The PDK used here is IHP SG13G2 with a modified .lib file: the timing, capacitance and power values were changed, while the .lef, .gds and wire RC files are unchanged. All results below are for the modified .lib, and differ from what the original PDK gives.

[src/rtl/kamus_mem_lsu.sv]
// MEM-stage load/store unit: issues L1D requests from EX/MEM, stalls the pipe
// while a request is outstanding, aligns load data and fills the MEM/WB register.
module kamus_mem_lsu #(
  parameter int XLEN    = 32,
  parameter int RF_AW   = 5,
  parameter int WBSEL_W = 2
) (
  input  logic                 clk_i,
  input  logic                 rst_ni,
  input  logic                 valid_exmem_i,
  input  logic                 ld_exmem_i,
  input  logic                 st_exmem_i,
  input  logic [2:0]           funct3_exmem_i,
  input  logic [XLEN-1:0]      alu_rslt_exmem_i,
  input  logic [XLEN-1:0]      rs2_exmem_i,
  input  logic                 regfile_wr_en_exmem_i,
  input  logic [WBSEL_W-1:0]   wb_mux_sel_exmem_i,
  input  logic [RF_AW-1:0]     rd_addr_exmem_i,
  output logic                 stall_o,
  output logic                 valid_memwb_o,
  output logic                 regfile_wr_en_memwb_o,
  output logic                 misalign_memwb_o,
  output logic [XLEN-1:0]      alu_memwb_o,
  output logic [XLEN-1:0]      l1d_rd_data_memwb_o,
  output logic [WBSEL_W-1:0]   wb_mux_sel_memwb_o,
  output logic [RF_AW-1:0]     rd_addr_memwb_o,
  output logic                 l1d_req_o,
  output logic                 l1d_we_o,
  output logic [XLEN/8-1:0]    l1d_be_o,
  output logic [XLEN-1:0]      l1d_addr_o,
  output logic [XLEN-1:0]      l1d_wr_data_o,
  input  logic                 l1d_gnt_i,
  input  logic                 l1d_rvalid_i,
  input  logic [XLEN-1:0]      l1d_rd_data_i
);

  localparam int NB   = XLEN / 8;
  localparam int OFFW = $clog2(NB);

  typedef enum logic [1:0] {IDLE, WAIT_GNT, WAIT_RVALID} state_t;

  state_t            r_state, w_next;
  logic [OFFW-1:0]   r_off;
  logic [2:0]        r_f3;

  logic              w_is_mem, w_bad_f3, w_unal, w_misalign, w_memop;
  logic              w_issue, w_done, w_ld_done, w_stall;
  logic [1:0]        w_size;
  logic [OFFW-1:0]   w_off;
  logic [NB-1:0]     w_mask;
  logic [XLEN-1:0]   w_wd, w_shift, w_ld_data;

  assign w_size   = funct3_exmem_i[1:0];
  assign w_off    = alu_rslt_exmem_i[OFFW-1:0];
  assign w_is_mem = valid_exmem_i & (ld_exmem_i | st_exmem_i);

  // Doubleword/wu codes have no meaning on a 32-bit datapath, so they fault like a misalignment.
  assign w_bad_f3 = (funct3_exmem_i == 3'b111) |
                    ((XLEN == 32) & ((funct3_exmem_i == 3'b011) | (funct3_exmem_i == 3'b110)));

  always_comb begin
    w_unal = 1'b0;
    case (w_size)
      2'd1:    w_unal = alu_rslt_exmem_i[0];
      2'd2:    w_unal = |alu_rslt_exmem_i[1:0];
      2'd3:    w_unal = |alu_rslt_exmem_i[2:0];
      default: w_unal = 1'b0;
    endcase
  end

  assign w_misalign = w_is_mem & (w_bad_f3 | w_unal);
  assign w_memop    = w_is_mem & ~w_misalign;
  assign w_issue    = (r_state != WAIT_RVALID);
  assign w_ld_done  = (r_state == WAIT_RVALID) & l1d_rvalid_i;
  assign w_done     = w_memop & ((w_issue & l1d_gnt_i & st_exmem_i) | w_ld_done);

  // State register
  always_ff @(posedge clk_i or negedge rst_ni) begin
    if (!rst_ni) r_state <= IDLE;
    else         r_state <= w_next;
  end

  // Next-state logic
  always_comb begin
    w_next = r_state;
    case (r_state)
      IDLE, WAIT_GNT: begin
        if (!w_memop)        w_next = IDLE;
        else if (l1d_gnt_i)  w_next = st_exmem_i ? IDLE : WAIT_RVALID;
        else                 w_next = WAIT_GNT;
      end
      WAIT_RVALID: if (l1d_rvalid_i) w_next = IDLE;
      default:     w_next = IDLE;
    endcase
  end

  // Output logic; request fields derive from held EX/MEM inputs, so they stay stable until grant
  always_comb begin
    w_mask = '1;
    case (w_size)
      2'd0:    w_mask = NB'(1);
      2'd1:    w_mask = NB'(3);
      2'd2:    w_mask = NB'(15);
      default: w_mask = '1;
    endcase
    w_wd = '0;
    for (int i = 0; i < NB; i++) begin
      case (w_size)
        2'd0:    w_wd[i*8 +: 8] = rs2_exmem_i[7:0];
        2'd1:    w_wd[i*8 +: 8] = rs2_exmem_i[(i%2)*8 +: 8];
        2'd2:    w_wd[i*8 +: 8] = rs2_exmem_i[(i%4)*8 +: 8];
        default: w_wd[i*8 +: 8] = rs2_exmem_i[i*8 +: 8];
      endcase
    end
    w_stall       = rst_ni & w_memop & ~w_done;
    stall_o       = w_stall;
    l1d_req_o     = rst_ni & w_memop & w_issue;
    l1d_we_o      = st_exmem_i;
    l1d_be_o      = st_exmem_i ? (w_mask << w_off) : '1;
    l1d_addr_o    = {alu_rslt_exmem_i[XLEN-1:OFFW], {OFFW{1'b0}}};
    l1d_wr_data_o = w_wd;
  end

  // Lane offset and size are latched at grant for the response that follows
  always_ff @(posedge clk_i or negedge rst_ni) begin
    if (!rst_ni) begin
      r_off <= '0;
      r_f3  <= '0;
    end else if (w_memop & w_issue & l1d_gnt_i) begin
      r_off <= w_off;
      r_f3  <= funct3_exmem_i;
    end
  end

  assign w_shift = l1d_rd_data_i >> {r_off, 3'b000};

  always_comb begin
    w_ld_data = w_shift;
    case (r_f3)
      3'b000:  w_ld_data = XLEN'($signed(w_shift[7:0]));
      3'b001:  w_ld_data = XLEN'($signed(w_shift[15:0]));
      3'b010:  w_ld_data = XLEN'($signed(w_shift[31:0]));
      3'b100:  w_ld_data = XLEN'(w_shift[7:0]);
      3'b101:  w_ld_data = XLEN'(w_shift[15:0]);
      3'b110:  w_ld_data = XLEN'(w_shift[31:0]);
      default: w_ld_data = w_shift;
    endcase
  end

  always_ff @(posedge clk_i or negedge rst_ni) begin
    if (!rst_ni) begin
      valid_memwb_o         <= 1'b0;
      regfile_wr_en_memwb_o <= 1'b0;
      misalign_memwb_o      <= 1'b0;
      alu_memwb_o           <= '0;
      l1d_rd_data_memwb_o   <= '0;
      wb_mux_sel_memwb_o    <= '0;
      rd_addr_memwb_o       <= '0;
    end else if (w_stall) begin
      valid_memwb_o         <= 1'b0;
      regfile_wr_en_memwb_o <= 1'b0;
      misalign_memwb_o      <= 1'b0;
    end else begin
      valid_memwb_o         <= valid_exmem_i;
      regfile_wr_en_memwb_o <= regfile_wr_en_exmem_i & ~w_misalign;
      misalign_memwb_o      <= w_misalign;
      alu_memwb_o           <= alu_rslt_exmem_i;
      wb_mux_sel_memwb_o    <= wb_mux_sel_exmem_i;
      rd_addr_memwb_o       <= rd_addr_exmem_i;
      if (w_ld_done) l1d_rd_data_memwb_o <= w_ld_data;
    end
  end

endmodule
[config.mk]
export PLATFORM = ihp-sg13g2
export DESIGN_NAME = kamus_mem_lsu
export DESIGN_NICKNAME = d
export VERILOG_FILES = /design/src/rtl/kamus_mem_lsu.sv
export SDC_FILE = /design/constraint.sdc
export NUM_CORES = 1
export LEC_CHECK = 0
export BUFFER_PORTS_ARGS = -buffer_cell sg13g2_buf_2
export CAP_MARGIN = 20
export CORE_MARGIN = 24
export CORE_UTILIZATION = 42
export DETAILED_ROUTE_END_ITERATION = 10
export LIB_FILES = /design/modified/sg13g2_stdcell_typ_1p20V_25C.lib
export PLACE_DENSITY = 0.85
export SLEW_MARGIN = 20
export SYNTH_ARGS = -nofsm -noshare
export SYNTH_HDL_FRONTEND = slang
export SYNTH_SLANG_ARGS = --single-unit
[constraint.sdc]
create_clock -name clk_i -period 1.12 [get_ports clk_i]
set_input_delay 0.112 -clock clk_i [delete_from_list [all_inputs] [get_ports clk_i]]
set_output_delay 0.112 -clock clk_i [all_outputs]
set_load 0.01 [all_outputs]
[ihp-sg13g2_excerpts/config.mk]
# Excerpt of ihp-sg13g2/config.mk
# The design's config.mk overrides what is set with ?=.
export DONT_USE_CELLS += \
sg13g2_lgcp_1 \
sg13g2_sighold \
sg13g2_slgcp_1 \
sg13g2_dfrbp_2
export IO_PLACER_V ?= Metal2
export IO_PLACER_H ?= Metal3
export MIN_ROUTING_LAYER    ?= Metal2
export MAX_ROUTING_LAYER    ?= Metal5
[ihp-sg13g2_excerpts/tech.lef]
# Excerpt of ihp-sg13g2/lef/sg13g2_tech.lef
LAYER Metal2
  TYPE ROUTING ;
  DIRECTION VERTICAL ;
  PITCH 0.48 ;
  WIDTH 0.20 ;
END Metal2
LAYER Metal3
  TYPE ROUTING ;
  DIRECTION HORIZONTAL ;
  PITCH 0.42 ;
  WIDTH 0.20 ;
END Metal3
LAYER Metal4
  TYPE ROUTING ;
  DIRECTION VERTICAL ;
  PITCH 0.48 ;
  WIDTH 0.20 ;
END Metal4
LAYER Metal5
  TYPE ROUTING ;
  DIRECTION HORIZONTAL ;
  PITCH 0.42 ;
  WIDTH 0.20 ;
END Metal5
# Excerpt of ihp-sg13g2/lef/sg13g2_stdcell.lef
SITE CoreSite
  CLASS CORE ;
  SIZE 0.48 BY 3.78 ;
END CoreSite
[ihp-sg13g2_excerpts/setRC.tcl]
# Excerpt of ihp-sg13g2/setRC.tcl
# Resistance in kohm and capacitance in pF, per um of wire. Final timing uses extracted values instead.
set_layer_rc -layer Metal2 -resistance 2.53519E-03 -capacitance 1.69121E-04
set_layer_rc -layer Metal3 -resistance 1.54329E-03 -capacitance 1.82832E-04
set_layer_rc -layer Metal4 -resistance 6.31424E-04 -capacitance 1.66454E-04
set_layer_rc -layer Metal5 -resistance 6.84051E-04 -capacitance 8.57431E-05
set_wire_rc -signal -resistance 2.07259E-03 -capacitance 1.73072E-04
set_wire_rc -clock -resistance 2.48603E-03 -capacitance 1.44812E-04
[ihp-sg13g2_excerpts/modified/cells.lib]
/* modified .lib (not the original values) */
/* Excerpt of the modified library that the flow read. It holds, for a selection of cell families,
   the type with the most total area after synthesis (run 1). It also covers part of the worst setup
   path after layout (run 1). Some of that path's arcs have their delay table, with only the index
   points near the path's slews and loads. Further tables are examples, with their first few index
   points only. Everything else is left out. */
/* /design/modified/sg13g2_stdcell_typ_1p20V_25C.lib (modified) */
library (sg13g2_stdcell_typ_1p20V_25C) {
  delay_model : table_lookup;
  capacitive_load_unit (1,pf);
  leakage_power_unit : "1pW";
  time_unit : "1ns";
  voltage_unit : "1V";
  nom_voltage : 1.2;
  power_lut_template (POWER_7x7ds1) {
    variable_1 : input_transition_time;
    variable_2 : total_output_net_capacitance;
  }
  lu_table_template (TIMING_DELAY_7x7ds1) {
    variable_1 : input_net_transition;
    variable_2 : total_output_net_capacitance;
  }
  power_lut_template (passive_POWER_7x1ds1) {
    variable_1 : input_transition_time;
  }
  cell (sg13g2_a22oi_1) {
    area : 10.8486;
    cell_leakage_power : 159.695;
    pin (Y) {
      direction : "output";
      function : "!((A1*A2)+(B1*B2))";
      timing () {
        related_pin : "A1";
        timing_sense : negative_unate;
        timing_type : combinational;
        cell_rise (TIMING_DELAY_7x7ds1) {
          index_1 ("0.0186, 0.0966, 0.174");
          index_2 ("0.001, 0.0234, 0.039");
          values ( \
            "0.0702979, 0.241215, 0.358463", \
            "0.106636, 0.284513, 0.402246", \
            "0.128246, 0.320553, 0.439339" \
          );
        }
      }
    }
    pin (A1) {
      direction : "input";
      capacitance : 0.00288636;
    }
    pin (A2) {
      direction : "input";
      capacitance : 0.00287899;
    }
    pin (B1) {
      direction : "input";
      capacitance : 0.00282522;
    }
    pin (B2) {
      direction : "input";
      capacitance : 0.00280431;
    }
  }
  cell (sg13g2_and3_1) {
    area : 12.7008;
    cell_leakage_power : 140.796;
    pin (X) {
      direction : "output";
      function : "(A*B*C)";
      timing () {
        related_pin : "A";
        timing_sense : positive_unate;
        timing_type : combinational;
        cell_rise (TIMING_DELAY_7x7ds1) {
          index_1 ("0.0186, 0.0966");
          index_2 ("0.001, 0.0234, 0.039");
          values ( \
            "0.0943954, 0.173783, 0.219945", \
            "0.127785, 0.207709, 0.254172" \
          );
        }
      }
    }
    pin (A) {
      direction : "input";
      capacitance : 0.0019525;
    }
    pin (B) {
      direction : "input";
      capacitance : 0.0019361;
    }
    pin (C) {
      direction : "input";
      capacitance : 0.00194231;
    }
  }
  cell (sg13g2_buf_1) {
    area : 7.2576;
    cell_leakage_power : 150.031;
    pin (X) {
      direction : "output";
      function : "A";
      internal_power () {
        related_pin : "A";
        rise_power (POWER_7x7ds1) {
          index_1 ("0.0186, 0.0966, 0.174");
          index_2 ("0.001, 0.0234, 0.039");
          values ( \
            "0.00377152, 0.00404212, 0.00403517", \
            "0.00359241, 0.00381421, 0.0038649", \
            "0.00361749, 0.0037802, 0.00378589" \
          );
        }
      }
    }
    pin (A) {
      direction : "input";
      capacitance : 0.00176544;
    }
  }
  cell (sg13g2_buf_8) {
    area : 23.5872;
    pin (X) {
      direction : "output";
      function : "A";
      timing () {
        related_pin : "A";
        timing_sense : positive_unate;
        timing_type : combinational;
        cell_fall (TIMING_DELAY_7x7ds1) {
          index_1 ("0.0186, 0.0966");
          index_2 ("0.001, 0.1872");
          values ( \
            "0.0598888, 0.122155", \
            "0.0951881, 0.158603" \
          );
        }
      }
    }
    pin (A) {
      direction : "input";
      capacitance : 0.00668131;
    }
  }
  cell (sg13g2_dfrbpq_1) {
    area : 48.9888;
    cell_leakage_power : 454.359;
    pin (Q) {
      direction : "output";
      function : "IQ";
      timing () {
        related_pin : "CLK";
        timing_sense : non_unate;
        timing_type : rising_edge;
        cell_fall (TIMING_DELAY_7x7ds1) {
          index_1 ("0.0186, 0.0966");
          index_2 ("0.001, 0.0234");
          values ( \
            "0.195942, 0.26558", \
            "0.243705, 0.313503" \
          );
        }
      }
    }
    pin (CLK) {
      direction : "input";
      capacitance : 0.00216035;
      internal_power () {
        rise_power (passive_POWER_7x1ds1) {
          index_1 ("0.0186, 0.0966");
          values ( \
            "0.00729089, 0.00703593" \
          );
        }
      }
    }
    pin (D) {
      direction : "input";
      capacitance : 0.0011073;
    }
    pin (RESET_B) {
      direction : "input";
      capacitance : 0.00396759;
    }
    ff (IQ,IQN) {
      clear : "RESET_B'";
      clocked_on : "CLK";
      next_state : "D";
    }
  }
  cell (sg13g2_inv_1) {
    area : 5.4432;
    cell_leakage_power : 53.5527;
    pin (Y) {
      direction : "output";
      function : "!(A)";
    }
    pin (A) {
      direction : "input";
      capacitance : 0.00246601;
    }
  }
  cell (sg13g2_inv_8) {
    area : 18.144;
    pin (Y) {
      direction : "output";
      function : "!(A)";
      timing () {
        related_pin : "A";
        timing_sense : negative_unate;
        timing_type : combinational;
        cell_rise (TIMING_DELAY_7x7ds1) {
          index_1 ("0.0186, 0.0966, 0.174");
          index_2 ("0.001, 0.1872");
          values ( \
            "0.0197614, 0.1024", \
            "0.03636, 0.153688", \
            "0.04429, 0.194402" \
          );
        }
      }
    }
    pin (A) {
      direction : "input";
      capacitance : 0.0193076;
    }
  }
  cell (sg13g2_mux2_1) {
    area : 18.144;
    cell_leakage_power : 189.681;
    pin (X) {
      direction : "output";
      function : "(!S*A0)+(S*A1)";
      timing () {
        related_pin : "A0";
        timing_sense : positive_unate;
        timing_type : combinational;
        cell_rise (TIMING_DELAY_7x7ds1) {
          index_1 ("0.0186, 0.0966");
          index_2 ("0.001, 0.0234, 0.039");
          values ( \
            "0.074652, 0.141382, 0.183326", \
            "0.108209, 0.175254, 0.217289" \
          );
        }
      }
      internal_power () {
        related_pin : "S";
        rise_power (POWER_7x7ds1) {
          index_1 ("0.0186, 0.0966");
          index_2 ("0.001, 0.0234");
          values ( \
            "0.00508299, 0.00529613", \
            "0.00503184, 0.00523417" \
          );
        }
      }
    }
    pin (A0) {
      direction : "input";
      capacitance : 0.00280836;
    }
    pin (A1) {
      direction : "input";
      capacitance : 0.00291346;
    }
    pin (S) {
      direction : "input";
      capacitance : 0.00510081;
    }
  }
  cell (sg13g2_nand2_1) {
    area : 7.2576;
    cell_leakage_power : 54.4346;
    pin (Y) {
      direction : "output";
      function : "!(A*B)";
    }
    pin (A) {
      direction : "input";
      capacitance : 0.00253962;
    }
    pin (B) {
      direction : "input";
      capacitance : 0.00262075;
    }
  }
  cell (sg13g2_nand4_1) {
    area : 10.8864;
    pin (Y) {
      direction : "output";
      function : "!(A*B*C*D)";
      timing () {
        related_pin : "A";
        timing_sense : negative_unate;
        timing_type : combinational;
        cell_fall (TIMING_DELAY_7x7ds1) {
          index_1 ("0.0186, 0.0966");
          index_2 ("0.001, 0.0234");
          values ( \
            "0.0799991, 0.330694", \
            "0.116597, 0.377301" \
          );
        }
      }
    }
    pin (A) {
      direction : "input";
      capacitance : 0.00252651;
    }
    pin (B) {
      direction : "input";
      capacitance : 0.0026491;
    }
    pin (C) {
      direction : "input";
      capacitance : 0.00266558;
    }
    pin (D) {
      direction : "input";
      capacitance : 0.00263942;
    }
  }
  cell (sg13g2_nor2b_1) {
    area : 9.072;
    cell_leakage_power : 109.417;
    pin (Y) {
      direction : "output";
      function : "!(A+!B_N)";
      timing () {
        related_pin : "A";
        timing_sense : negative_unate;
        timing_type : combinational;
        cell_rise (TIMING_DELAY_7x7ds1) {
          index_1 ("0.0186, 0.0966, 0.174");
          index_2 ("0.001, 0.0234");
          values ( \
            "0.0317898, 0.151279", \
            "0.0524287, 0.183024", \
            "0.0635547, 0.213122" \
          );
        }
      }
    }
    pin (A) {
      direction : "input";
      capacitance : 0.00207567;
    }
    pin (B_N) {
      direction : "input";
      capacitance : 0.00160881;
    }
  }
  cell (sg13g2_o21ai_1) {
    area : 9.072;
    cell_leakage_power : 113.976;
    pin (Y) {
      direction : "output";
      function : "!((A1+A2)*B1)";
      timing () {
        related_pin : "A1";
        timing_sense : negative_unate;
        timing_type : combinational;
        cell_rise (TIMING_DELAY_7x7ds1) {
          index_1 ("0.0186, 0.0966");
          index_2 ("0.001, 0.0234");
          values ( \
            "0.0868939, 0.290715", \
            "0.123953, 0.332842" \
          );
        }
      }
    }
    pin (A1) {
      direction : "input";
      capacitance : 0.00357384;
    }
    pin (A2) {
      direction : "input";
      capacitance : 0.00354104;
    }
    pin (B1) {
      direction : "input";
      capacitance : 0.00340221;
    }
  }
  cell (sg13g2_or2_1) {
    area : 9.072;
    cell_leakage_power : 104.554;
    pin (X) {
      direction : "output";
      function : "(A+B)";
      timing () {
        related_pin : "A";
        timing_sense : positive_unate;
        timing_type : combinational;
        cell_rise (TIMING_DELAY_7x7ds1) {
          index_1 ("0.0186, 0.0966");
          index_2 ("0.001, 0.0234, 0.039");
          values ( \
            "0.0479117, 0.10399, 0.140908", \
            "0.0795008, 0.136024, 0.172987" \
          );
        }
      }
    }
    pin (A) {
      direction : "input";
      capacitance : 0.00251812;
    }
    pin (B) {
      direction : "input";
      capacitance : 0.00234306;
    }
  }
  cell (sg13g2_tielo) {
    area : 7.2576;
    cell_leakage_power : 71.7315;
    pin (L_LO) {
      direction : "output";
      function : "0";
    }
  }
}
Results with the modified .lib:
Yosys cells after proc, flatten, opt, wreduce, memory -nomap -nowiden
Index checks and enable logic that the tools add are counted.
- register bits: 81
- input bits: 114
- logic and storage cells: 69
- equal/unequal tests: 13
- shift-type cells: 2
- mux-type cells: 15
- bitwise gates (word level): 21
- reductions and logical operators: 8
- operator list (operator ; number):
    $pmux 32 s4 ; 1
    $shr 32x5->32 ; 1
    $mux 8 ; 2
    $pmux 8 s2 ; 1
    $and 1x1->1 ; 13
    $eq 3x3->1 const B ; 4
    $mux 2 ; 4
    $pmux 4 s2 ; 1
    $eq 2x2->1 const B ; 3
    $reduce_or 2->1 ; 3
    $or 1x1->1 ; 5
    $eq 2x1->1 const B ; 2
    $logic_not 2->1 ; 2
    $mux 4 ; 1
    $ne 2x2->1 const B ; 2
    $pmux 2 s2 ; 1
    $shl 4x2->4 ; 1
    $eq 3x1->1 const B ; 1
    $eq 3x2->1 const B ; 1
    $logic_not 3->1 ; 1
    $mux 1 ; 3
    $not 1->1 ; 3
    $pmux 1 s3 ; 1
    $reduce_or 3->1 ; 1
    $reduce_and 2->1 ; 1

Logic depth before layout (Yosys ltp)
Gate-level depths: netlist (run 1).
- depth in word-level cells: 12
- depth in mapped cells: 7
- gate-level depth less buffers: 4

Least setup slack after synthesis (run 1)
OpenSTA, ideal clock, no wires.
- kind: register to register
- from: register r_off[0]
- to: register l1d_rd_data_memwb_o[23]
- library setup time: 168 ps
- arrival: 981 ps
- required time: 952 ps
- slack: -29 ps
- stages on the path, launching flop included: 8
- cell sequence: dfrbpq_1 buf_2 mux2_1 mux2_1 a22oi_1 buf_2 buf_2 nand3_1
- cells in the longest elaborated chain, start to end: 2
- RTL lines (item ; RTL line ; source):
    start: declaration ; 43 ; logic [OFFW-1:0] r_off;
    start signal: assignment ; 130 ; r_off <= w_off;
    $shr 32x5->32 ; 135 ; assign w_shift = l1d_rd_data_i >> {r_off, 3'b000};
    $pmux 32 s4 ; 139 ; case (r_f3)
    end signal: assignment ; 170 ; if (w_ld_done) l1d_rd_data_memwb_o <= w_ld_data;
    end: declaration ; 24 ; output logic [XLEN-1:0] l1d_rd_data_memwb_o,
No other way between the ends.
A chain may end at the register's enable or synchronous reset.

Worst setup path after layout (run 1)
- from: register r_state[0]
- to: output port stall_o
- cells in the longest elaborated chain, start to end: 7
- RTL lines (item ; RTL line ; source):
    start: declaration ; 42 ; state_t r_state, w_next;
    start signal: assignment ; 80 ; else r_state <= w_next;
    $ne 2x2->1 ; 73 ; assign w_issue = (r_state != WAIT_RVALID);
    $and 1x1->1 (2 in a row) ; 75 ; assign w_done = w_memop & ((w_issue & l1d_gnt_i & st_exmem_i) | w_ld_done);
    $or 1x1->1 * ; 75 ;
    $and 1x1->1 * ; 75 ;
    $not 1->1 * ; 115 ; w_stall = rst_ni & w_memop & ~w_done;
    $and 1x1->1 * ; 115 ;
    end: declaration ; 19 ; output logic stall_o,
Mark *: on every way between the ends. The rest lies on a longest branch, timed or not.

The excerpt's cells in the synthesized netlist (run 1)
- cells by type (cell ; number ; area (um^2)):
    dfrbpq_1 ; 81 ; 3968.1
    mux2_1 ; 87 ; 1578.5
    buf_1 ; 56 ; 406.4
    nand2_1 ; 35 ; 254.0
    a22oi_1 ; 23 ; 249.5
    o21ai_1 ; 21 ; 190.5
    nor2b_1 ; 18 ; 163.3
    inv_1 ; 13 ; 70.8
    or2_1 ; 7 ; 63.5
    and3_1 ; 2 ; 25.4
    buf_8 ; 1 ; 23.6
    nand4_1 ; 1 ; 10.9
    tielo ; 1 ; 7.3
    other types (16) ; 69 ; 827.4
    all cells ; 415 ; 7839.2

Worst setup path after layout (run 1), arc by arc
With extracted wires. A load is pins plus wire; the timer also models wire resistance, so a delay can differ from the table's value at that load.
- kind: register to output
- clock arrival at the launching flip-flop: 0.2784 ns
- arcs (cell ; pins ; edges ; input wire delay (ns) ; input transition (ns) ; fanout ; output load (pF) ; cell delay (ns)):
    dfrbpq_1 ; CLK -> Q ; rise -> fall ; 0.0000 ; 0.0286 ; 2 ; 0.0063 ; 0.2187
    nand2b_1 ; A_N -> Y ; fall -> fall ; 0.0000 ; 0.0365 ; 2 ; 0.0076 ; 0.1380
    nand3_1 ; A -> Y ; fall -> rise ; 0.0001 ; 0.0815 ; 1 ; 0.0041 ; 0.0779
    nand4_1 ; A -> Y ; rise -> fall ; 0.0000 ; 0.0591 ; 1 ; 0.0059 ; 0.1546
    buf_2 ; A -> X ; fall -> fall ; 0.0001 ; 0.1444 ; 2 ; 0.0143 ; 0.1241
    buf_8 ; A -> X ; fall -> fall ; 0.0003 ; 0.0359 ; 2 ; 0.0184 ; 0.0735
    buf_16 ; A -> X ; fall -> fall ; 0.0003 ; 0.0217 ; 2 ; 0.0273 ; 0.0657
    inv_8 ; A -> Y ; fall -> rise ; 0.0006 ; 0.0200 ; 1 ; 0.0105 ; 0.0243
    buf_8 ; A -> X ; rise -> rise ; 0.0002 ; 0.0162 ; 1 ; 0.0167 ; 0.0578
- arrival: 1.2147 ns
- required time: 1.0080 ns
- slack: -0.2067 ns

Results with the modified .lib:
==> results of run 1 <==
## repair_timing
action	4_1_cts	5_1_grt
hold endpoints to repair	1	2
endpoints found under the setup margin	76	78
resized for setup	72	52
hold buffers	1	2
pin swaps	20	17
setup buffers	22	7
## registers in the layout (all words and copies together), names as in the netlist
register	flops
l1d_rd_data_memwb_o	32
alu_memwb_o	32
rd_addr_memwb_o	5
misalign_memwb_o	1
r_state	2
wb_mux_sel_memwb_o	2
r_off	2
valid_memwb_o	1
r_f3	3
regfile_wr_en_memwb_o	1
## worst min path at each step
stage | from | to | slack (ps) | depth (start not counted)
2_1_floorplan | l1d_gnt_i | r_state[0]$_DFFE_PN0P_ | 180 | 1
5_1_grt | alu_rslt_exmem_i[22] | alu_memwb_o[22]$_DFFE_PN0N_ | -6 | 2
6_report | l1d_rvalid_i | r_state[1]$_DFFE_PN0P_ | 20 | 2
3_3_place_gp | l1d_gnt_i | r_state[0]$_DFFE_PN0P_ | 250 | 2
3_5_place_dp | l1d_gnt_i | r_state[0]$_DFFE_PN0P_ | 260 | 2
4_1_cts | l1d_rvalid_i | r_state[1]$_DFFE_PN0P_ | 9 | 2
## Yosys cell counts, drive strengths merged
library cell	number	area, µm²
a21o	2	25.4
a21oi	18	174
a22oi	23	250
and2	2	18.1
and3	2	25.4
and4	1	14.5
buf	68	686
dfrbpq	81	3970
inv	13	70.8
mux2	87	1580
nand2	35	254
nand2b	1	9.07
nand3	18	163
nand3b	3	38.1
nand4	1	10.9
nor2	6	43.5
nor2b	18	163
nor3	3	27.2
nor4	3	43.5
o21ai	21	191
or2	7	63.5
or4	1	14.5
tielo	1	7.26
## layer usage
layer / vias to the layer above / GRT usage [%] / share of wire, %
Metal5: - / 0 / 0
Metal2: 2087 / 24.5 / 55
Metal1: 2123 / - / -
Metal3: 140 / 14.4 / 42
Metal4: 0 / 0.225 / 3.1
## cell families (layout without fill, tap and decap cells)
logic type,Yosys count,after routing,share of synthesized area [%]
AND/OR/NAND/NOR,101,101,11.3
multiplexers,87,87,20.1
flip-flops,81,81,50.6
buffers and inverters,81,412,9.65
AO/OA/AOI/OAI,64,64,8.16
other,1,2,0.0926
## placed cells by master (no fill, tap or decap), types with 4 or more instances in the layout
cell type,instances
buf_4,5
nand3_1,18
nand2_2,14
buf_8,33
a22oi_1,23
buf_1,53
or2_1,7
buf_16,14
a21oi_1,14
dfrbpq_1,78
nand2_1,21
inv_1,27
o21ai_1,21
buf_2,276
nor2_1,6
nor2b_1,15
mux2_1,87
a21oi_2,4
## area by class of cell
class | instances | area, µm² | share of cell area, %
Clock inverter | 15 | 81.6 | 0.693
Inverter | 13 | 83.5 | 0.709
Clock buffer | 17 | 392 | 3.33
Multi-Input combinational cell | 252 | 3200 | 27.2
Timing Repair Buffer | 367 | 4030 | 34.2
Sequential cell | 81 | 3970 | 33.7
Tie cell | 2 | 14.5 | 0.123
## through the flow
stage	total power [W]	hold WS (ps)	TNS, ps	instances	utilization (%)
6_report	0.00684	19.6	-9360	747	65.3
5_1_grt	0.00722	-5.81	-12600	747	65.3
4_1_cts	0.00668	8.66	-5820	741	63.2
3_5_place_dp	0.00514	262	-8580	691	56.3
3_3_place_gp	0.00507	253	-6440	691	56.3
2_1_floorplan	0.00419	176	0	416	-
## worst max-delay path, stage by stage (launching register included)
cell and delay (ps):
dfrbpq_1 220, nand2b_1 140, nand3_1 80, nand4_1 150, buf_2 120, buf_8 70
buf_16 70, inv_8 20, buf_8 60
## where the power goes
part           total (W)  switching, W  internal [W]
sequential       0.00339      0.000247       0.00315
clock            0.00141      0.000685      0.000727
combinational    0.00204       0.00115      0.000891
total            0.00684       0.00208       0.00476
==> qor.yml, run 1 <==
outcome: "finished, violations left"
violations: "max-fanout violations, negative setup slack"
final_nets: 848
wl_metal4_um: 802
cts_tree: "done"
synthCells: 415
endpoint: "stall_o"
peakVddDrop_v: 0.00704
grt_pass1_vias: 4486
cts-root-buf: "buf_4"
synth_area_um2: 7840
rsz0062_at_grt: "yes"
drtIter0Drc: 252
crit_arrival_ps: 1210
dr_total_vias: 4350
ff2ff_path_depth: 9
fmax_ghz: 0.754
gp_congestion: 0.636
finalMaxSlewViolations: 0
clkSlewWorstSetupHoldPaths_ps: 30
metal2_length_um: 14100
crit_fanout: 2
clk_path_buf_depth: 2
die_h_um: 185
die-area_um2: 34100
clock_latency_ps: 280
fin_ws_ps: -207
fin_crit_ps: 1330
worstSetupEndpointType: "output port"
maxCapViolations: 0
cellLeakagePower_nw: 615
crit_start: "r_state[0]$_DFFE_PN0P_"
taps: 0
wl_metal3_um: 10600
wl_um: 25500
tightest_slew_ps: 238
fin_crit_sh_pct: 118
vias_per_cell: 5.82
fillerInstances: 819
num_antenna_cells: 0
die_width_um: 185
cts_buffers: 17
slew_headroom_pct: 90.5
gr-usage-all-layers_pct: 9.48
criticalPathCategory: "reg -> out"
overflow: 0
r2r_end: "alu_memwb_o[28]$_DFFE_PN0N_"
io_buffers: 256
grt_pass1_wl_um: 35200
drive_above_1_share_pct: 47.7
cts.sinks: 81
area_growth_pct: 50.2
finClkSkew_ps: 5.24
syn_area_per_cell_um2: 18.9
core_um2: 18000
setup_viol: 69
yosys.cell_types.count: 29
r2r-start: "r_state[0]$_DFFE_PN0P_"
rows: 35
postRouteAntennaNets: 0
synth_seq_cells: 81
final_hold_viol_count: 0
rrSetupSlack_ps: -190
first_pass_iters: 4
drv_fanout: 1
htree_levels: 4
drc: 0
ys_seq_area_share_pct: 50.6
grt_max_degree: 17
place_area_um2: 10100
ys.warnings.count: 1
antenna_found_initial: 0
dp_slack_ps: -191
ioPinCount: 259
dpl.hpwl_um: 20200
wl_per_cell_um: 34.1
worstPathRequired_ps: 1010
start_util_pct: 43.5
power.density_nw_per_um2: 581
start_kind: "register"
min_path_type: "in -> reg"
fin_area_um2: 11800
Power figures use the tool's default switching activity.
==> run 2, diff against run 1 <==
CORE_UTILIZATION = 43   (was 42)
CTS_BUF_LIST = sg13g2_buf_8   (was not set)
PLACE_DENSITY = 0.86   (was 0.85)
Results with the modified .lib:
==> qor.yml, run 2 (synthesis results as in run 1) <==
critical_path_buf_inv_count: 3  # -2
start_util_pct: 43.9  # +0.46 points
setup_viol: 61  # -12%
final_nets: 834  # -1.7%
crit_fanout: 8  # +6
cts_buffers: 17  # unchanged
criticalPathCategory: "reg -> reg"
die_width_um: 183  # -0.86%
cpLargestDelayFamily: "simple AND/OR/NAND/NOR gates"
holdBufCountCts: 0  # -1
start_kind: "register"
clkSlewWorstSetupHoldPaths_ps: 30  # about the same
rows: 35  # unchanged
crit_arrival_ps: 1290  # +80 ps
ioPinCount: 259  # unchanged
cts_tree: "done"
grt_pass1_vias: 4337  # -3.3%
cellLeakagePower_nw: 609  # -1.0%
ff2ff_path_depth: 7  # -2
outcome: "finished, violations left"
fin_crit_ps: 1250  # -79.2 ps
grt_pass1_wl_um: 34000  # -3.4%
power.density_nw_per_um2: 592  # +1.9%
critical_path.cell_chain: "nand2b_1 -> nand3_1 -> nand4_1 -> buf_4 -> buf_8 -> buf_16 -> mux2_1"
overflow: 0  # unchanged
cts-root-buf: "buf_8"
clk_path_buf_depth: 2  # unchanged
min_path_type: "in -> reg"
finalMaxSlewViolations: 0  # unchanged
wl_per_cell_um: 33.6  # -1.4%
final_cell_mix: "buf_2, mux2_1, dfrbpq_1, buf_1, buf_8"
slew_headroom_pct: 90.7  # +0.18 points
reg_top3: "alu_memwb_o: 32 flops, l1d_rd_data_memwb_o: 32 flops, rd_addr_memwb_o: 5 flops"
gp_congestion: 0.623  # -2.1%
power_w: 0.00679  # -0.80%
cpPeakStageDelay_ps: 220  # about the same
fmax_ghz: 0.802  # +6.3%
vias_per_cell: 5.71  # -2.0%
grt_max_degree: 17  # unchanged
cts.sinks: 81  # unchanged
drive_above_1_share_pct: 47.5  # -0.18 points
cp_slowest_cell: "dfrbpq_1"
dr_total_vias: 4182  # -3.9%
finClkSkew_ps: 5.92  # +0.680 ps
drtIter0Drc: 225  # -11%
worstSetupEndpointType: "register"
drc: 0  # unchanged
gr-usage-all-layers_pct: 9.27  # -0.21 points
worstPathRequired_ps: 1160  # +150 ps
die_h_um: 183  # -0.86%
drv_fanout: 1  # unchanged
tightest_slew_ps: 233  # -4.52 ps
rsz0062_at_grt: "yes"
holdWs_ps: 57.1  # +37.5 ps
core_um2: 17800  # -1.1%
die-area_um2: 33500  # -1.7%
dpl.hpwl_um: 20300  # +0.67%
mostFrequentLayoutCell: "buf_2"
antenna_found_initial: 0  # unchanged
min_path_cells: 2  # unchanged
maxCapViolations: 0  # unchanged
wl_um: 24600  # -3.3%
violations: "max-fanout violations, negative setup slack"
peakVddDrop_v: 0.0105  # +49%
fin_crit_sh_pct: 111  # -7.1 points
area_growth_pct: 46.2
clock_latency_ps: 190  # -90 ps
cp.depth: 7  # -1
postRouteAntennaNets: 0  # unchanged
htree_levels: 4  # unchanged
taps: 0  # unchanged
io_buffers: 256  # unchanged
final_hold_viol_count: 0  # unchanged
num_antenna_cells: 0  # unchanged
first_pass_iters: 5  # +1
fin_ws_ps: -127  # +79.2 ps
==> run 2: changes by cell type in the layout (fill, tap and decap cells not counted), moves of 6 or more <==
cell	change
buf_8	+8
nand2_1	+6
nand2_2	-6
buf_16	-8
buf_2	-10
==> run 2: what timing repair did <==
action | 4_1_cts | 5_1_grt
setup endpoints to repair | 76 | 81
setup buffers | 5 | 11
pin swaps | 9 | 14
resized for setup | 31 | 79
endpoints found under the hold margin | 0 | 0
gates cloned | 0 | 0
==> run 2: stage by stage <==
stage / instance area, µm² / worst slack [ps] / setup TNS (ps) / cells / util, %
finish: 11500 / -127 / -5400 / 733 / 64.3
global route: 11500 / -208 / -10500 / 733 / 64.3
CTS: 10800 / -37.7 / -605 / 724 / 60.4
detailed placement: 10100 / -159 / -8760 / 687 / 56.7
global placement: 10100 / -121 / -6090 / 687 / 56.7
floorplan: 7860 / 2.01 / 0 / 416 / -
==> run 2: power by group <==
| group | total (W) | internal (W) | switching [W] |
|---|---|---|---|
| Sequential | 0.00340 | 0.00315 | 0.000249 |
| Clock | 0.00144 | 0.000752 | 0.000692 |
| Combinational | 0.00195 | 0.000855 | 0.00109 |
| Total | 0.00679 | 0.00476 | 0.00203 |
==> run 2: worst paths after layout <==
path	start	to	slack [ps]
max	r_state[0]$_DFFE_PN0P_	alu_memwb_o[13]$_DFFE_PN0N_	-130
min	l1d_gnt_i	r_state[0]$_DFFE_PN0P_	60
max reg2reg	r_state[0]$_DFFE_PN0P_	alu_memwb_o[13]$_DFFE_PN0N_	-130
min reg2reg	l1d_rd_data_memwb_o[4]$_DFFE_PN0P_	l1d_rd_data_memwb_o[4]$_DFFE_PN0P_	370
max in group asynchronous	rst_ni	alu_memwb_o[30]$_DFFE_PN0N_	330
min in group asynchronous	rst_ni	alu_memwb_o[31]$_DFFE_PN0N_	290
==> run 2: layer usage <==
layer | routed length (µm) | part of all wire (%) | GRT usage [%]
Metal4 | 803 | 3.3 | 0.174
Metal2 | 13700 | 56 | 23.9
Metal5 | 6 | 0.024 | 0
Metal3 | 10100 | 41 | 14.1
==> run 2: area by class of cell <==
type,count,area (µm²)
clock inverters,15,81.6
flip-flops and latches,81,3970
tie cells,2,14.5
fillers,849,6380
multi-input cells,252,3200
clock buffers,17,401
repair buffers,353,3720
inverters,13,76.2
==> run 3, diff against run 2 <==
RECOVER_POWER = 50   (was not set)
Results with the modified .lib:
==> qor.yml, run 3 (synthesis results as in run 1) <==
outcome: "finished, violations left"
violations: "max-fanout violations, negative setup slack"
taps: 0  # unchanged
crit_arrival_ps: 1290  # about the same
worstPathRequired_ps: 1160  # about the same
dpl.hpwl_um: 20300  # unchanged
drive_above_1_share_pct: 38.9  # -8.6 points
clk_path_buf_depth: 2  # unchanged
seq_power_share_pct: 50.4  # +0.4 points
cp_slowest_cell: "dfrbpq_1"
maxCapViolations: 0  # unchanged
rows: 35  # unchanged
worstSetupEndpointType: "register"
criticalPathCategory: "reg -> reg"
critical_path_buf_inv_count: 3  # unchanged
finalMaxSlewViolations: 0  # unchanged
fin_crit_ps: 1250  # +3.31 ps
drc: 0  # unchanged
cpLargestDelayFamily: "simple AND/OR/NAND/NOR gates"
grt_max_degree: 17  # unchanged
ioPinCount: 259  # unchanged
io_buffers: 256  # unchanged
clkSlewWorstSetupHoldPaths_ps: 30  # about the same
drtIter0Drc: 227  # +0.89%
drv_fanout: 1  # unchanged
rsz0062_at_grt: "yes"
final_cell_mix: "buf_2, buf_1, mux2_1, dfrbpq_1, buf_8"
final_nets: 834  # unchanged
cts_buffers: 17  # unchanged
fmax_ghz: 0.799  # -0.26%
die-area_um2: 33500  # unchanged
cts_tree: "done"
mostFrequentLayoutCell: "buf_2"
fin_ws_ps: -131  # -3.31 ps
cts.sinks: 81  # unchanged
num_antenna_cells: 0  # unchanged
min_path_type: "in -> reg"
finClkSkew_ps: 5.78  # -0.140 ps
setup_viol: 61  # unchanged
combPwrFrac_pct: 28.2  # -0.5 points
gr-usage-metal3_pct: 14.1  # unchanged
dp_slack_ps: -159  # unchanged
holdBufCountCts: 0  # unchanged
p_switching_w: 0.00202  # -0.40%
intPower_w: 0.00471  # -0.92%
gp_congestion: 0.623  # unchanged
cts-root-buf: "buf_8"
die_h_um: 183  # unchanged
gr-usage-all-layers_pct: 9.27  # unchanged
crit_fanout: 8  # unchanged
reg_top3: "alu_memwb_o: 32 flops, l1d_rd_data_memwb_o: 32 flops, rd_addr_memwb_o: 5 flops"
start_kind: "register"
dp_cells: 687  # unchanged
use_metal2_pct: 23.9  # unchanged
vias_per_cell: 5.74  # +0.67%
final_util_pct: 63.6  # -0.64 points
clock_latency_ps: 190  # about the same
wl_per_cell_um: 33.6  # -0.11%
grt_pass1_vias: 4337  # unchanged
overflow: 0  # unchanged
area_growth_pct: 44.8
slew_headroom_pct: 90.7  # about the same
netSwitchingFraction_pct: 30.0  # +0.11 points
final_cells: 733  # unchanged
htree_levels: 4  # unchanged
fin_crit_sh_pct: 112  # +0.30 points
grt_pass1_wl_um: 34000  # unchanged
cellLeakagePower_nw: 605  # -0.69%
top_usage_layer: "Metal2"
critical_path.cell_chain: "nand2b_1 -> nand3_1 -> nand4_1 -> buf_4 -> buf_8 -> buf_16 -> mux2_1"
final_hold_viol_count: 0  # unchanged
pwr-share-clk_pct: 21.5  # +0.2 points
peakVddDrop_v: 0.0118  # +13%
tightest_slew_ps: 234  # +0.616 ps
use_metal4_pct: 0.174  # unchanged
core_um2: 17800  # unchanged
start_util_pct: 43.9  # unchanged
die_width_um: 183  # unchanged
antenna_found_initial: 0  # unchanged
dr_total_vias: 4210  # +0.67%
setup_tns_ps: -5570  # -168 ps
power.density_nw_per_um2: 593  # +0.24%
cpPeakStageDelay_ps: 220  # about the same
first_pass_iters: 4  # -1
wl_um: 24600  # -0.11%
postRouteAntennaNets: 0  # unchanged
run 3: repair_timing:
item	in CTS	in global routing
endpoints found under the setup margin	76	81
resized for setup	31	79
pin swaps	9	14
setup buffers	5	11
run 3: worst reg2reg max path: stages, from the launching register on:
cell      delay [ps]
dfrbpq_1         220
nand2b_1         140
nand3_1           80
nand4_1          190
buf_4            170
buf_8             90
buf_16            70
mux2_1           130
run 3: final timing paths:
| kind | from | end | slack, ps | depth (start not counted) |
|---|---|---|---|---|
| max in group asynchronous | rst_ni | alu_memwb_o[30]$_DFFE_PN0N_ | 270 | 4 |
| max reg2reg | r_state[0]$_DFFE_PN0P_ | alu_memwb_o[13]$_DFFE_PN0N_ | -130 | 7 |
| min | l1d_gnt_i | r_state[0]$_DFFE_PN0P_ | 60 | 2 |
| max | r_state[0]$_DFFE_PN0P_ | alu_memwb_o[13]$_DFFE_PN0N_ | -130 | 7 |
| min in group asynchronous | rst_ni | alu_memwb_o[31]$_DFFE_PN0N_ | 340 | 2 |
| min reg2reg | l1d_rd_data_memwb_o[4]$_DFFE_PN0P_ | l1d_rd_data_memwb_o[4]$_DFFE_PN0P_ | 360 | 1 |
run 3: routing by layer:
metal   wire length, µm  part of all wire (%)  up-vias
Metal1                -                     -     2093
Metal2            13600                    55     1947
Metal3            10100                    41      166
Metal4              922                   3.7        4
Metal5               28                  0.11        -
run 3: through the flow:
step           hold WS (ps)  total power [W]  area [µm²]
6_report               57.2          0.00674       11400
5_1_grt                36.6          0.00714       11400
4_1_cts                51.3          0.00665       10800
3_5_place_dp            259          0.00516       10100
3_3_place_gp            252          0.00507       10100
2_1_floorplan           176          0.00419        7860
run 3: area by class of cell:
class	instances	area, µm²
clock buffer	17	401
clock inverter	15	81.6
fill	884	6490
inverter	13	76.2
multi-input combinational	252	3200
sequential	81	3970
tie	2	14.5
timing repair buffer	353	3600
run 3: power groups by stage:
stage	clock network, W	registers (W)	logic [W]
after global routing	0.00159	0.00345	0.00210
after CTS	0.00147	0.00340	0.00178
after floorplan	0	0.00347	0.000717
after detailed placement	0	0.00341	0.00175
final	0.00145	0.00339	0.00190
after global placement	0	0.00339	0.00168
